$ cat config.mk
export PLATFORM = asap7
export DESIGN_NAME = hazard_scoreboard
export DESIGN_NICKNAME = d
export VERILOG_FILES = /design/src/rtl/hazard_scoreboard.sv
export SDC_FILE = /design/constraint.sdc
export NUM_CORES = 1
export LEC_CHECK = 0
export BUFFER_PORTS_ARGS = -buffer_cell BUFx2_ASAP7_75t_R
export CORE_ASPECT_RATIO = 0.9
export CORE_MARGIN = 1
export CORE_UTILIZATION = 40
export CORNER = BC
export CTS_CLUSTER_DIAMETER = 30
export DETAILED_ROUTE_END_ITERATION = 6
export PLACE_DENSITY = 0.62
export SLEW_MARGIN = 20
export SYNTH_ARGS = -nofsm -noshare
export SYNTH_HDL_FRONTEND = slang
export SYNTH_SLANG_ARGS = --single-unit
$ cat constraint.sdc
# times in ps, capacitances in fF
create_clock -name clk_i -period 206 [get_ports clk_i]
set_input_delay 10.3 -clock clk_i [delete_from_list [all_inputs] [get_ports clk_i]]
set_output_delay 10.3 -clock clk_i [all_outputs]
set_load 0.5 [all_outputs]
$ cat src/rtl/hazard_scoreboard.sv
// Scoreboard of in-flight destination registers feeding the EX forwarding selects and the IF/ID load-use stall.
// Define HAZARD_STATS_EN to add the saturating stall_count_o statistics output.
module hazard_scoreboard #(
    parameter int unsigned NUM_SRC    = 2,
    parameter int unsigned DEPTH      = 2,
    parameter int unsigned REG_ADDR_W = 5,
    parameter int unsigned LOAD_READY = 2,
    parameter int unsigned SEL_W      = $clog2(DEPTH + 1)
) (
    input  logic                          clk_i,
    input  logic                          rst_ni,
    input  logic                          id_valid_i,
    input  logic [NUM_SRC*REG_ADDR_W-1:0] id_rs_i,
    input  logic [NUM_SRC-1:0]            id_rs_used_i,
    input  logic [REG_ADDR_W-1:0]         id_rd_i,
    input  logic                          id_rd_we_i,
    input  logic                          id_is_load_i,
    input  logic                          flush_i,
    input  logic                          hold_i,
    output logic                          stall_o,
    output logic [NUM_SRC*SEL_W-1:0]      ex_fwd_sel_o
`ifdef HAZARD_STATS_EN
    ,
    output logic [31:0]                   stall_count_o
`endif
);

    logic                  ent_we [0:DEPTH];
    logic [REG_ADDR_W-1:0] ent_rd [0:DEPTH];
    logic                  ent_ld [0:DEPTH];
    logic [REG_ADDR_W-1:0] ex_rs  [0:NUM_SRC-1];
    logic                  issue;

    assign issue = id_valid_i & ~flush_i & ~stall_o;

    always_ff @(posedge clk_i or negedge rst_ni) begin
        if (!rst_ni) begin
            for (int unsigned k = 0; k <= DEPTH; k++) begin
                ent_we[k] <= 1'b0;
                ent_rd[k] <= '0;
                ent_ld[k] <= 1'b0;
            end
            for (int unsigned j = 0; j < NUM_SRC; j++) begin
                ex_rs[j] <= '0;
            end
        end else if (!hold_i) begin
            for (int unsigned k = 1; k <= DEPTH; k++) begin
                ent_we[k] <= ent_we[k-1];
                ent_rd[k] <= ent_rd[k-1];
                ent_ld[k] <= ent_ld[k-1];
            end
            if (issue) begin
                // x0 writes are dropped here so no consumer can ever forward from them
                ent_we[0] <= id_rd_we_i & (id_rd_i != '0);
                ent_rd[0] <= id_rd_i;
                ent_ld[0] <= id_is_load_i;
                for (int unsigned j = 0; j < NUM_SRC; j++) begin
                    ex_rs[j] <= id_rs_used_i[j] ? id_rs_i[j*REG_ADDR_W +: REG_ADDR_W] : '0;
                end
            end else begin
                ent_we[0] <= 1'b0;
                ent_rd[0] <= '0;
                ent_ld[0] <= 1'b0;
                for (int unsigned j = 0; j < NUM_SRC; j++) begin
                    ex_rs[j] <= '0;
                end
            end
        end
    end

    // Loads in stages below LOAD_READY-1 cannot yet supply data to the next EX cycle.
    always_comb begin
        stall_o = 1'b0;
        if (id_valid_i && !flush_i) begin
            for (int unsigned j = 0; j < NUM_SRC; j++) begin
                if (id_rs_used_i[j] && (id_rs_i[j*REG_ADDR_W +: REG_ADDR_W] != '0)) begin
                    for (int unsigned k = 0; k + 1 < LOAD_READY; k++) begin
                        if (ent_we[k] && ent_ld[k] &&
                            (ent_rd[k] == id_rs_i[j*REG_ADDR_W +: REG_ADDR_W])) begin
                            stall_o = 1'b1;
                        end
                    end
                end
            end
        end
    end

    // Scanning oldest to youngest lets the youngest matching producer overwrite older ones.
    always_comb begin
        ex_fwd_sel_o = '0;
        for (int unsigned j = 0; j < NUM_SRC; j++) begin
            if (ex_rs[j] != '0) begin
                for (int unsigned k = DEPTH; k >= 1; k--) begin
                    if (ent_we[k] && (ent_rd[k] == ex_rs[j])) begin
                        ex_fwd_sel_o[j*SEL_W +: SEL_W] = SEL_W'(k);
                    end
                end
            end
        end
    end

`ifdef HAZARD_STATS_EN
    always_ff @(posedge clk_i or negedge rst_ni) begin
        if (!rst_ni) begin
            stall_count_o <= '0;
        end else if (stall_o && !hold_i && (stall_count_o != '1)) begin
            stall_count_o <= stall_count_o + 32'd1;
        end
    end
`endif

endmodule
==> results of run 1 <==
==> timing repair <==
item	CTS	global route
endpoints found under the hold margin	46	2
setup endpoints to repair	3	5
setup buffers	4	2
resized for setup	1	2
pin swaps	6	3
hold buffers	24	2
==> logic make-up (layout without fill, tap and decap cells) <==
logic type,after synthesis,in the layout
compound gates,41,41
simple gates,39,39
buf+inv,31,94
flops,29,29
xor+xnor,23,23
other cells,1,29
==> flip-flops by register name, summed over array words and instances, names as in the netlist <==
signal / count
ent_rd: 15
ent_ld: 1
ex_rs: 10
ent_we: 3
==> area by class of cell <==
class	instances	area, um2
Timing Repair Buffer	61	4.59
Tap cell	54	1.57
Inverter	26	1.14
Fill cell	360	27.7
Sequential cell	29	11.0
Clock buffer	7	0.612
Tie cell	29	1.27
Multi-Input combinational cell	103	11.9
==> metrics by stage <==
| stage | utilization [%] | std cells | hold WS (ps) | TNS, ps |
|---|---|---|---|---|
| after floorplan | - | 192 | -6.60 | 0 |
| after global placement | 48.5 | 270 | 26.6 | 0 |
| after detailed placement | 48.5 | 270 | 26.8 | 0 |
| after CTS | 53.1 | 305 | 0.340 | -4.90 |
| after global routing | 53.7 | 309 | 0.659 | -13.0 |
| final | 53.7 | 309 | 2.78 | -4.08 |
==> cells in the final DEF (no fill, tap or decap) <==
cell type / n
BUFx2: 57
DFFASRHQNx1: 29
TIEHIx1: 29
INVx1: 26
AO32x1: 17
XOR2x2: 10
NAND2x1: 10
XNOR2x2: 10
OA21x2: 10
BUFx3: 10
AND3x1: 7
AO21x1: 7
OR4x1: 5
AND5x1: 5
AND2x2: 5
AND4x1: 4
AOI21x1: 4
NOR2x1: 3
XOR2x1: 3
AO221x1: 2
AOI22x1: 1
BUFx8: 1
==> final timing paths <==
kind | end | cells after the start | slack, ps | start
max | stall_o | 6 | -4 | ent_rd[13]$_DFFE_PN0N_
min | ex_rs[8]$_DFFE_PN0N_ | 3 | 3 | id_rs_used_i[0]
max reg2reg | ex_rs[7]$_DFFE_PN0N_ | 6 | 5 | ent_rd[10]$_DFFE_PN0N_
min reg2reg | ent_ld[2]$_DFFE_PN0N_ | 2 | 51 | ent_ld[2]$_DFFE_PN0N_
max in group asynchronous | ent_rd[3]$_DFFE_PN0N_ | 4 | 150 | rst_ni
min in group asynchronous | ent_rd[6]$_DFFE_PN0N_ | 3 | 6 | rst_ni
==> critical path, cell delays in order (launching register included) <==
cell and delay, ps:
DFFASRHQNx1 52, XOR2x1 18, AND5x1 30, AND4x1 24, AO21x1 13, AND2x2 14
BUFx3 11
==> per-layer routing <==
metal	vias to the layer above	wire length (um)	GRT usage (%)
M6	0	0	0
M7	-	0	0
M1	726	-	-
M3	97	247	13.1
M5	0	10	1.68
M4	12	46	3.03
M2	1025	209	16.9
==> cells in the mapped netlist <==
cell type,instances
AND2x2,5
AND3x1,7
AND4x1,4
AND5x1,5
AO21x1,7
AO221x1,2
AO32x1,17
AOI21x1,4
AOI22x1,1
BUFx2,4
BUFx6f,1
DFFASRHQNx1,29
INVx1,26
NAND2x1,10
NOR2x1,3
OA21x2,10
OR4x1,5
TIEHIx1,1
XNOR2x2,10
XOR2x1,3
XOR2x2,10
==> power groups by stage <==
stage | clock network [mW] | logic, mW | registers (mW)
floorplan | 0 | 0.0867 | 0.185
global placement | 0 | 0.109 | 0.189
detailed placement | 0 | 0.110 | 0.189
CTS | 0.132 | 0.122 | 0.184
global route | 0.139 | 0.131 | 0.185
finish | 0.130 | 0.126 | 0.184
==> summary.md, run 1 <==
| Metric | Value |
|---|---|
| Mapped Cells | `164` |
| Final Cycle Share | `102%` |
| Worst setup margin | `-4.08 ps` |
| H-tree Lvls | `2` |
| Pwr per Cell Area | `13700 nW/um2` |
| Layout cell share with drive strength beyond 1 | `40.4%` |
| Max-slew violations | `0` |
| Largest net degree at the start of global routing | `37` |
| Leakage power | `15.8 nW` |
| Cts bufs inserted | `5` |
| Rel. slew slack | `74.1%` |
| Post-Place Setup Slack | `19.3 ps` |
| Site row count | `27` |
| DR vias | `1860` |
| Largest family of logic cells by synthesized area | `compound AO/OA/AOI/OAI gates` |
| Simple-gate area share of the yosys netlist | `15.0%` |
| Root Driver | `BUFx2` |
| Synth Register Bits | `29` |
| First-pass GRT wire length | `844 um` |
| Maximum vdd drop | `2.88 mV` |
| CP endpoint kind | `output port` |
| Crit Path Max Fanout | `3` |
| Avg Synthesized Cell Area | `0.150 um2` |
| Initial Util | `41.0%` |
| Clock Power Share | `29.6%` |
| RD Place Congestion | `0.525` |
| Compound-Gate Fraction of Synth Area | `18.4%` |
| Skew final | `2.28 ps` |
| Synth top area share | `44.8%` |
| Ant diodes | `0` |
| Final ANT Viol Nets | `0` |
| F_max | `4760 MHz` |
| Vias/cell | `6.02` |
| CTS tree | `built` |
| Hold Path Class | `input port to register` |
| Violated checks | `negative setup slack` |
| Post-synthesis cell type count | `21` |
| Crit path time final | `210 ps` |
| NetSw | `0.140 mW` |
| Final Hold Viols | `0` |
| Biggest area consumer among synthesized cells | `DFFASRHQNx1` |
| Clock latency on the worst-skew pair | `36 ps` |
| RSZ-0062 raised after global routing | `yes` |
| Sw Share | `31.9%` |
| Detailed-route DRC error count | `0` |
| Post-synthesis sequential area ratio | `44.8%` |
| IO buf count | `28` |
| XOR/XNOR Fraction of Synth Area | `15.2%` |
| Core area | `59.8 um2` |
| Die Y | `9.43 um` |
| Fin nets | `279` |
| Die area | `96.8 um2` |
| Clk buf depth | `2` |
| Power Internal | `0.299 mW` |
| Adder-cell share of the synthesized area | `0%` |
| Gr usage total | `7.08%` |
| Grt ovf | `0` |
| Drt wl/cell | `1.66 um` |
| Vias in the first global route | `1731` |
| Combinational share of power | `28.6%` |
| Initial drt markers | `34` |
| Die Wd | `10.3 um` |
| Reg power frac | `41.8%` |
| CP required | `196 ps` |
| Io pins | `29` |
| Final setup viols | `1` |
| Post-DP HPWL | `385 um` |
| Register clock-pin slew on the reported worst setup and hold paths | `19 ps` |
| # clock sinks | `29` |
| Design Area, Final | `32.1 um2` |
| YS warnings | `1` |
| CP Launch Type | `register` |
| Status | `complete, but fails checks` |
| Total wire length | `513 um` |
| Main area contributors after synthesis | `DFFASRHQNx1 (45%), AO32x1 (8.1%), XNOR2x2 (6.5%)` |
| Pwr Total | `0.439 mW` |
| Cell Area, Placed | `29.0 um2` |
| CP Class | `register to output port` |
| Worst Path Arrival | `200 ps` |
| Post-Syn Area | `24.6 um2` |
| Number of maximum-capacitance violations | `0` |
| Worst Max-Slew Pin Slew | `82.8 ps` |
| Number of iterations in the first detailed-routing pass | `2` |
| P&R area growth vs syn | `30.8%` |
Power figures use the tool's default switching activity.
==> inputs of run 2 (changes only) <==
--- a/config.mk
+++ b/config.mk
@@ -6,7 +6,7 @@
 export NUM_CORES = 1
 export LEC_CHECK = 0
 export BUFFER_PORTS_ARGS = -buffer_cell BUFx2_ASAP7_75t_R
-export CORE_ASPECT_RATIO = 0.9
+export CORE_ASPECT_RATIO = 0.5
 export CORE_MARGIN = 1
 export CORE_UTILIZATION = 40
 export CORNER = BC
==> run 2 against run 1 <==
Effect of this change: the flow still finishes with violations (negative setup slack); flip-flop and latch count stayed put; sequential power hardly changed; wire length is 2.5% higher; count of clock-buffer cells in the layout is 1 higher; power is 18% higher; register-to-register slack worse by 6 ps; largest cell class unchanged; design area is 2.2% higher; clock power is 59% higher; sequential share of layout area is 0.74 points lower; critical endpoint unchanged; critical path type unchanged.
==> summary.md, run 2 (synthesis results as in run 1) <==
| Metric | Value |
|---|---|
| CP endpoint kind | `output port` |
| # clock sinks | `29 (unchanged)` |
| Clock latency on the worst-skew pair | `41 ps (+5 ps)` |
| Grt M4 use | `2.27% (-0.76 points)` |
| Final Cycle Share | `103% (+0.96 points)` |
| Grt ovf | `0 (unchanged)` |
| Vias/cell | `6.23 (+3.5%)` |
| Vias in the first global route | `1905 (+10%)` |
| Fin nets | `288 (+3.2%)` |
| Root Driver | `BUFx4` |
| F_max | `4720 MHz (-0.93%)` |
| Register clock-pin slew on the reported worst setup and hold paths | `15 ps (-4 ps)` |
| Largest register FFs | `15 (unchanged)` |
| First-pass GRT wire length | `869 um (+3.0%)` |
| Initial drt markers | `29 (-15%)` |
| Number of iterations in the first detailed-routing pass | `3 (+1)` |
| Site row count | `20 (-26%)` |
| Dpl cells | `256 (-5.2%)` |
| Largest net degree at the start of global routing | `37 (unchanged)` |
| Clk buf depth | `2 (unchanged)` |
| Ant diodes | `0 (unchanged)` |
| P&R area growth vs syn | `33.7%` |
| Drt wl/cell | `1.72 um (+3.9%)` |
| Gr usage total | `7.03% (-0.043 points)` |
| Pwr Total | `0.520 mW (+18%)` |
| Crit path time final | `212 ps (+1.98 ps)` |
| Core area | `59.5 um2 (-0.58%)` |
| Hold Path Class | `input port to register` |
| Violated checks | `negative setup slack` |
| Grt M2 use | `15.6% (-1.3 points)` |
| H-tree Lvls | `2 (unchanged)` |
| DR vias | `1901 (+2.2%)` |
| Status | `complete, but fails checks` |
| Total wire length | `526 um (+2.5%)` |
| CP required | `196 ps (about the same)` |
| Crit Path Max Fanout | `3 (unchanged)` |
| Worst Path Arrival | `202 ps (+2 ps)` |
| Cts bufs inserted | `5 (unchanged)` |
| Post-Place Setup Slack | `20.6 ps (+1.30 ps)` |
| Final ANT Viol Nets | `0 (unchanged)` |
| CP Class | `register to output port` |
| Worst Max-Slew Pin Slew | `97.0 ps (+14.2 ps)` |
| Die area | `98.6 um2 (+1.9%)` |
| Most common cell after layout, fill and taps aside | `BUFx2` |
| Detailed-route DRC error count | `0 (unchanged)` |
| Die Y | `7.54 um (-20%)` |
| GR Util M3 | `13.9% (+0.76 points)` |
| Biggest regs | `ent_rd x15, ex_rs x10, ent_we x3` |
| CP Launch Type | `register` |
| Die Wd | `13.1 um (+28%)` |
| Initial Util | `41.3% (+0.24 points)` |
| Number of maximum-capacitance violations | `0 (unchanged)` |
| Post-DP HPWL | `385 um (about the same)` |
| Rel. slew slack | `69.7% (-4.4 points)` |
| Maximum vdd drop | `6.28 mV (+120%)` |
| Max-slew violations | `0 (unchanged)` |
| Worst setup margin | `-6.06 ps (-1.98 ps)` |
| Final setup viols | `9 (+8)` |
| Commonest cells after routing, fill and taps aside | `BUFx2 (59), DFFASRHQNx1 (29), TIEHIx1 (29)` |
| Design Area, Final | `32.8 um2 (+2.2%)` |
| Pwr per Cell Area | `15800 nW/um2 (+16%)` |
| Layout cell share with drive strength beyond 1 | `42.6% (+2.2 points)` |
| Post-Layout Cell Count | `305 (-1.3%)` |
| Io pins | `29 (unchanged)` |
| Skew final | `2.09 ps (-0.190 ps)` |
| RD Place Congestion | `0.496 (-5.5%)` |
| IO buf count | `28 (unchanged)` |
| Leakage power | `16.8 nW (+6.0%)` |
| Cell Area, Placed | `28.6 um2 (-1.4%)` |
| CTS tree | `built` |
| RSZ-0062 raised after global routing | `yes` |
| Final Hold Viols | `0 (unchanged)` |
| Grt peak-use layer | `M2` |
| Most flop-heavy register | `ent_rd` |
[run 2: changes by cell type in the layout (fill, tap and decap cells not counted), sizes merged]
cell,change
BUF,+10
[run 2: power by group]
part | switching [mW] | internal, mW | total [mW] | leakage (nW)
Combinational | 0.0521 | 0.0771 | 0.129 | 12.8
Clock | 0.0775 | 0.129 | 0.207 | 0.881
Sequential | 0.0193 | 0.165 | 0.184 | 3.17
Total | 0.149 | 0.371 | 0.520 | 16.8
[run 2: critical path, cell delays in order (launching register included)]
cell and delay [ps]:
DFFASRHQNx1 51, XOR2x1 18, AND5x1 30, AND4x1 24, AO21x1 13, AND2x2 14, BUFx3 11
[run 2: routing by layer]
metal | vias up | wire length [um]
M1 | 746 | -
M2 | 1032 | 213
M3 | 99 | 249
M4 | 24 | 39
M5 | 0 | 24
M6 | 0 | 0
M7 | - | 0
[run 2: worst paths after layout]
check / from / to / slack (ps) / cells after the start
setup / recovery: ent_rd[10]$_DFFE_PN0N_ / stall_o / -6 / 6
hold / removal: id_rs_i[5] / ex_rs[0]$_DFFE_PN0N_ / 1 / 3
setup reg to reg: ent_rd[10]$_DFFE_PN0N_ / ent_we[2]$_DFFE_PN0N_ / -1 / 7
hold reg to reg: ent_ld[2]$_DFFE_PN0N_ / ent_ld[2]$_DFFE_PN0N_ / 50 / 2
max in group asynchronous: rst_ni / ent_rd[13]$_DFFE_PN0N_ / 179 / 3
min in group asynchronous: rst_ni / ent_rd[4]$_DFFE_PN0N_ / 4 / 3
[run 2: timing repair]
item,in CTS,in global routing
gates resized for setup,1,3
endpoints found under the hold margin,46,1
hold buffers,33,1
setup buffers,5,2
pin swaps,6,5
setup endpoints to repair,5,5
[run 2: layout make-up]
type / count / area [um2]
Fill cell: 336 / 26.7
Inverter: 26 / 1.14
Multi-Input combinational cell: 103 / 11.9
Tap cell: 40 / 1.17
Timing Repair Buffer: 70 / 5.28
Tie cell: 29 / 1.27
Clock buffer: 8 / 1.05
Sequential cell: 29 / 11.0
[run 2: stage by stage]
step	utilization [%]	hold WS, ps	setup TNS, ps
floorplan	-	-6.60	0
global placement	48.1	26.6	0
detailed placement	48.1	26.8	0
CTS	54.7	0.0681	-7.15
global route	55.2	0.321	-118
finish	55.2	0.970	-11.2
==> inputs of run 3 (changes only) <==
--- a/config.mk
+++ b/config.mk
@@ -12,7 +12,7 @@
 export CORNER = BC
 export CTS_CLUSTER_DIAMETER = 30
 export DETAILED_ROUTE_END_ITERATION = 6
-export PLACE_DENSITY = 0.62
+export PLACE_DENSITY = 0.6
 export SLEW_MARGIN = 20
 export SYNTH_ARGS = -nofsm -noshare
 export SYNTH_HDL_FRONTEND = slang
==> run 3 against run 2 <==
Effect of this change: the run still ends with negative setup slack unresolved; critical endpoint unchanged; fmax down 0.48%; global-route usage down 0.20 points; flip-flop and latch count unchanged; largest cell class unchanged.
==> summary.md, run 3 (synthesis results as in run 1) <==
| Metric | Value |
|---|---|
| Grt ovf | `0 (unchanged)` |
| WHS | `0.936 ps (-0.0343 ps)` |
| Slowest stage delay, CP | `51 ps (about the same)` |
| CP Class | `register to output port` |
| Most flop-heavy register | `ent_rd` |
| Leakage power | `16.6 nW (-1.3%)` |
| Grt peak-use layer | `M2` |
| Multi-input logic area | `11.9 um2 (unchanged)` |
| Design Area, Final | `32.6 um2 (-0.84%)` |
| Fin nets | `284 (-1.4%)` |
| M4 wire length | `44 um (+13%)` |
| Clk buf depth | `2 (unchanged)` |
| Largest register FFs | `15 (unchanged)` |
| Commonest cells after routing, fill and taps aside | `BUFx2 (57), DFFASRHQNx1 (29), TIEHIx1 (29)` |
| H-tree Lvls | `2 (unchanged)` |
| Final Hold Viols | `0 (unchanged)` |
| Number of maximum-capacitance violations | `0 (unchanged)` |
| GR Util M3 | `12.7% (-1.2 points)` |
| Violated checks | `negative setup slack` |
| CP delay by family, top | `simple AND/OR/NAND/NOR gates` |
| Clock latency on the worst-skew pair | `40 ps (about the same)` |
| Die area | `98.6 um2 (unchanged)` |
| Crit path time final | `213 ps (+1.02 ps)` |
| Skew final | `2.28 ps (+0.189 ps)` |
| Grt M4 use | `2.48% (+0.21 points)` |
| Biggest regs | `ent_rd x15, ex_rs x10, ent_we x3` |
| Pwr per Cell Area | `16000 nW/um2 (+1.1%)` |
| Die Wd | `13.1 um (unchanged)` |
| CP endpoint kind | `output port` |
| Number of iterations in the first detailed-routing pass | `3 (unchanged)` |
| Status | `complete, but fails checks` |
| Rel. slew slack | `70.1% (+0.41 points)` |
| Maximum vdd drop | `5.58 mV (-11%)` |
| Ant diodes | `0 (unchanged)` |
| RD Place Congestion | `0.505 (+1.7%)` |
| Largest net degree at the start of global routing | `37 (unchanged)` |
| Final setup viols | `12 (+3)` |
| Cell Area, Placed | `28.6 um2 (unchanged)` |
| Initial drt markers | `29 (unchanged)` |
| Worst setup margin | `-7.07 ps (-1.02 ps)` |
| Worst Path Arrival | `203 ps (about the same)` |
| Buf/Inv on CP | `1 (unchanged)` |
| Max-slew violations | `0 (unchanged)` |
| Crit. Startpoint | `ent_rd[10]$_DFFE_PN0N_` |
| Post-route M2 wirelength | `219 um (+2.8%)` |
| Hold Crit Start | `id_rs_i[7]` |
| IO buf count | `28 (unchanged)` |
| P&R area growth vs syn | `32.6%` |
| Reg area | `11.0 um2 (unchanged)` |
| Crit path max-delay cell type | `DFFASRHQNx1` |
| Layout fillers | `320 (-4.8%)` |
| Final Cycle Share | `103% (+0.49 points)` |
| Most common cell after layout, fill and taps aside | `BUFx2` |
| Core area | `59.5 um2 (unchanged)` |
| Io pins | `29 (unchanged)` |
| CTS tree | `built` |
| Initial Util | `41.3% (unchanged)` |
| Vias/cell | `6.27 (+0.53%)` |
| CP Launch Type | `register` |
| CP Cell Sequence | `XOR2x1 -> AND5x1 -> AND4x1 -> AO21x1 -> AND2x2 -> BUFx3` |
| Hold Path Class | `input port to register` |
| Root Driver | `BUFx4` |
| Total wire length | `524 um (-0.38%)` |
| F_max | `4690 MHz (-0.48%)` |
| Crit Reg-Reg Startpoint | `ent_rd[10]$_DFFE_PN0N_` |
| Post-DP HPWL | `385 um (-0.10%)` |
| Grt M2 use | `16.3% (+0.77 points)` |
| Detailed-route DRC error count | `0 (unchanged)` |
| Vias in the first global route | `1824 (-4.3%)` |
| Worst Max-Slew Pin Slew | `95.7 ps (-1.30 ps)` |
| Final ANT Viol Nets | `0 (unchanged)` |
| Crit Path Max Fanout | `3 (unchanged)` |
| DR WL M3 | `237 um (-4.8%)` |
| CP required | `196 ps (about the same)` |
| Die Y | `7.54 um (unchanged)` |
| Register clock-pin slew on the reported worst setup and hold paths | `15 ps (about the same)` |
| Post-layout util | `54.7% (-0.47 points)` |
| RSZ-0062 raised after global routing | `yes` |
| Gr usage total | `6.84% (-0.20 points)` |
| Cts bufs inserted | `5 (unchanged)` |
| DR vias | `1886 (-0.79%)` |
| Drt wl/cell | `1.74 um (+0.94%)` |
| Layout cell share with drive strength beyond 1 | `42.1% (-0.50 points)` |
| First-pass GRT wire length | `852 um (-2.0%)` |
| Site row count | `20 (unchanged)` |
| # clock sinks | `29 (unchanged)` |
-- run 3: area by class of cell --
cell class | instances | share of cell area, %
inverter | 26 | 3.54
tie | 29 | 3.90
clock buffer | 8 | 3.36
sequential | 29 | 33.8
multi-input combinational | 103 | 36.7
timing repair buffer | 66 | 15.2
tap | 40 | 3.58
-- run 3: worst register-to-register path, stage delays in order, from the launching register on --
cell and delay, ps:
DFFASRHQNx1 51, XOR2x1 18, AND5x1 30, AND4x1 24
BUFx3 14, BUFx3 12, AOI21x1 23, AO32x1 33
-- run 3: what timing repair did --
item                                    4_1_cts  5_1_grt
gates cloned                                  0        0
hold buffers                                 31        0
endpoints found under the hold margin        46        0
resized for setup                             1        2
setup buffers                                 3        3
endpoints found under the setup margin        5        4
pin swaps                                     6        8
-- run 3: stage by stage --
| step | setup WS [ps] | setup TNS, ps | cells | total power [mW] |
|---|---|---|---|---|
| 4_1_cts | -6.44 | -6.44 | 298 | 0.521 |
| 2_1_floorplan | 25.6 | 0 | 192 | 0.272 |
| 3_3_place_gp | 22.5 | 0 | 256 | 0.298 |
| 3_5_place_dp | 20.1 | 0 | 256 | 0.299 |
| 6_report | -7.07 | -29.0 | 301 | 0.521 |
| 5_1_grt | -12.3 | -95.9 | 301 | 0.535 |
-- run 3: worst paths after layout --
check / end / slack (ps) / cells after the start
max: stall_o / -7 / 6
min: ex_rs[2]$_DFFE_PN0N_ / 0.9 / 3
max in group asynchronous: ent_rd[2]$_DFFE_PN0N_ / 179 / 3
min reg2reg: ent_ld[2]$_DFFE_PN0N_ / 50 / 2
max reg2reg: ent_we[2]$_DFFE_PN0N_ / -4 / 7
min in group asynchronous: ent_we[2]$_DFFE_PN0N_ / 6 / 3
-- run 3: where the power goes --
group / switching, mW / total (mW) / internal [mW] / leakage, nW
Sequential: 0.0194 / 0.184 / 0.165 / 3.17
Clock: 0.0767 / 0.210 / 0.134 / 0.913
Combinational: 0.0515 / 0.127 / 0.0751 / 12.5
-- run 3: layer usage --
metal,share of wire (%),up-vias
M7,0,-
M6,0,0
M5,4.0,0
M4,8.4,21
M3,45,98
M2,42,1031
M1,-,736
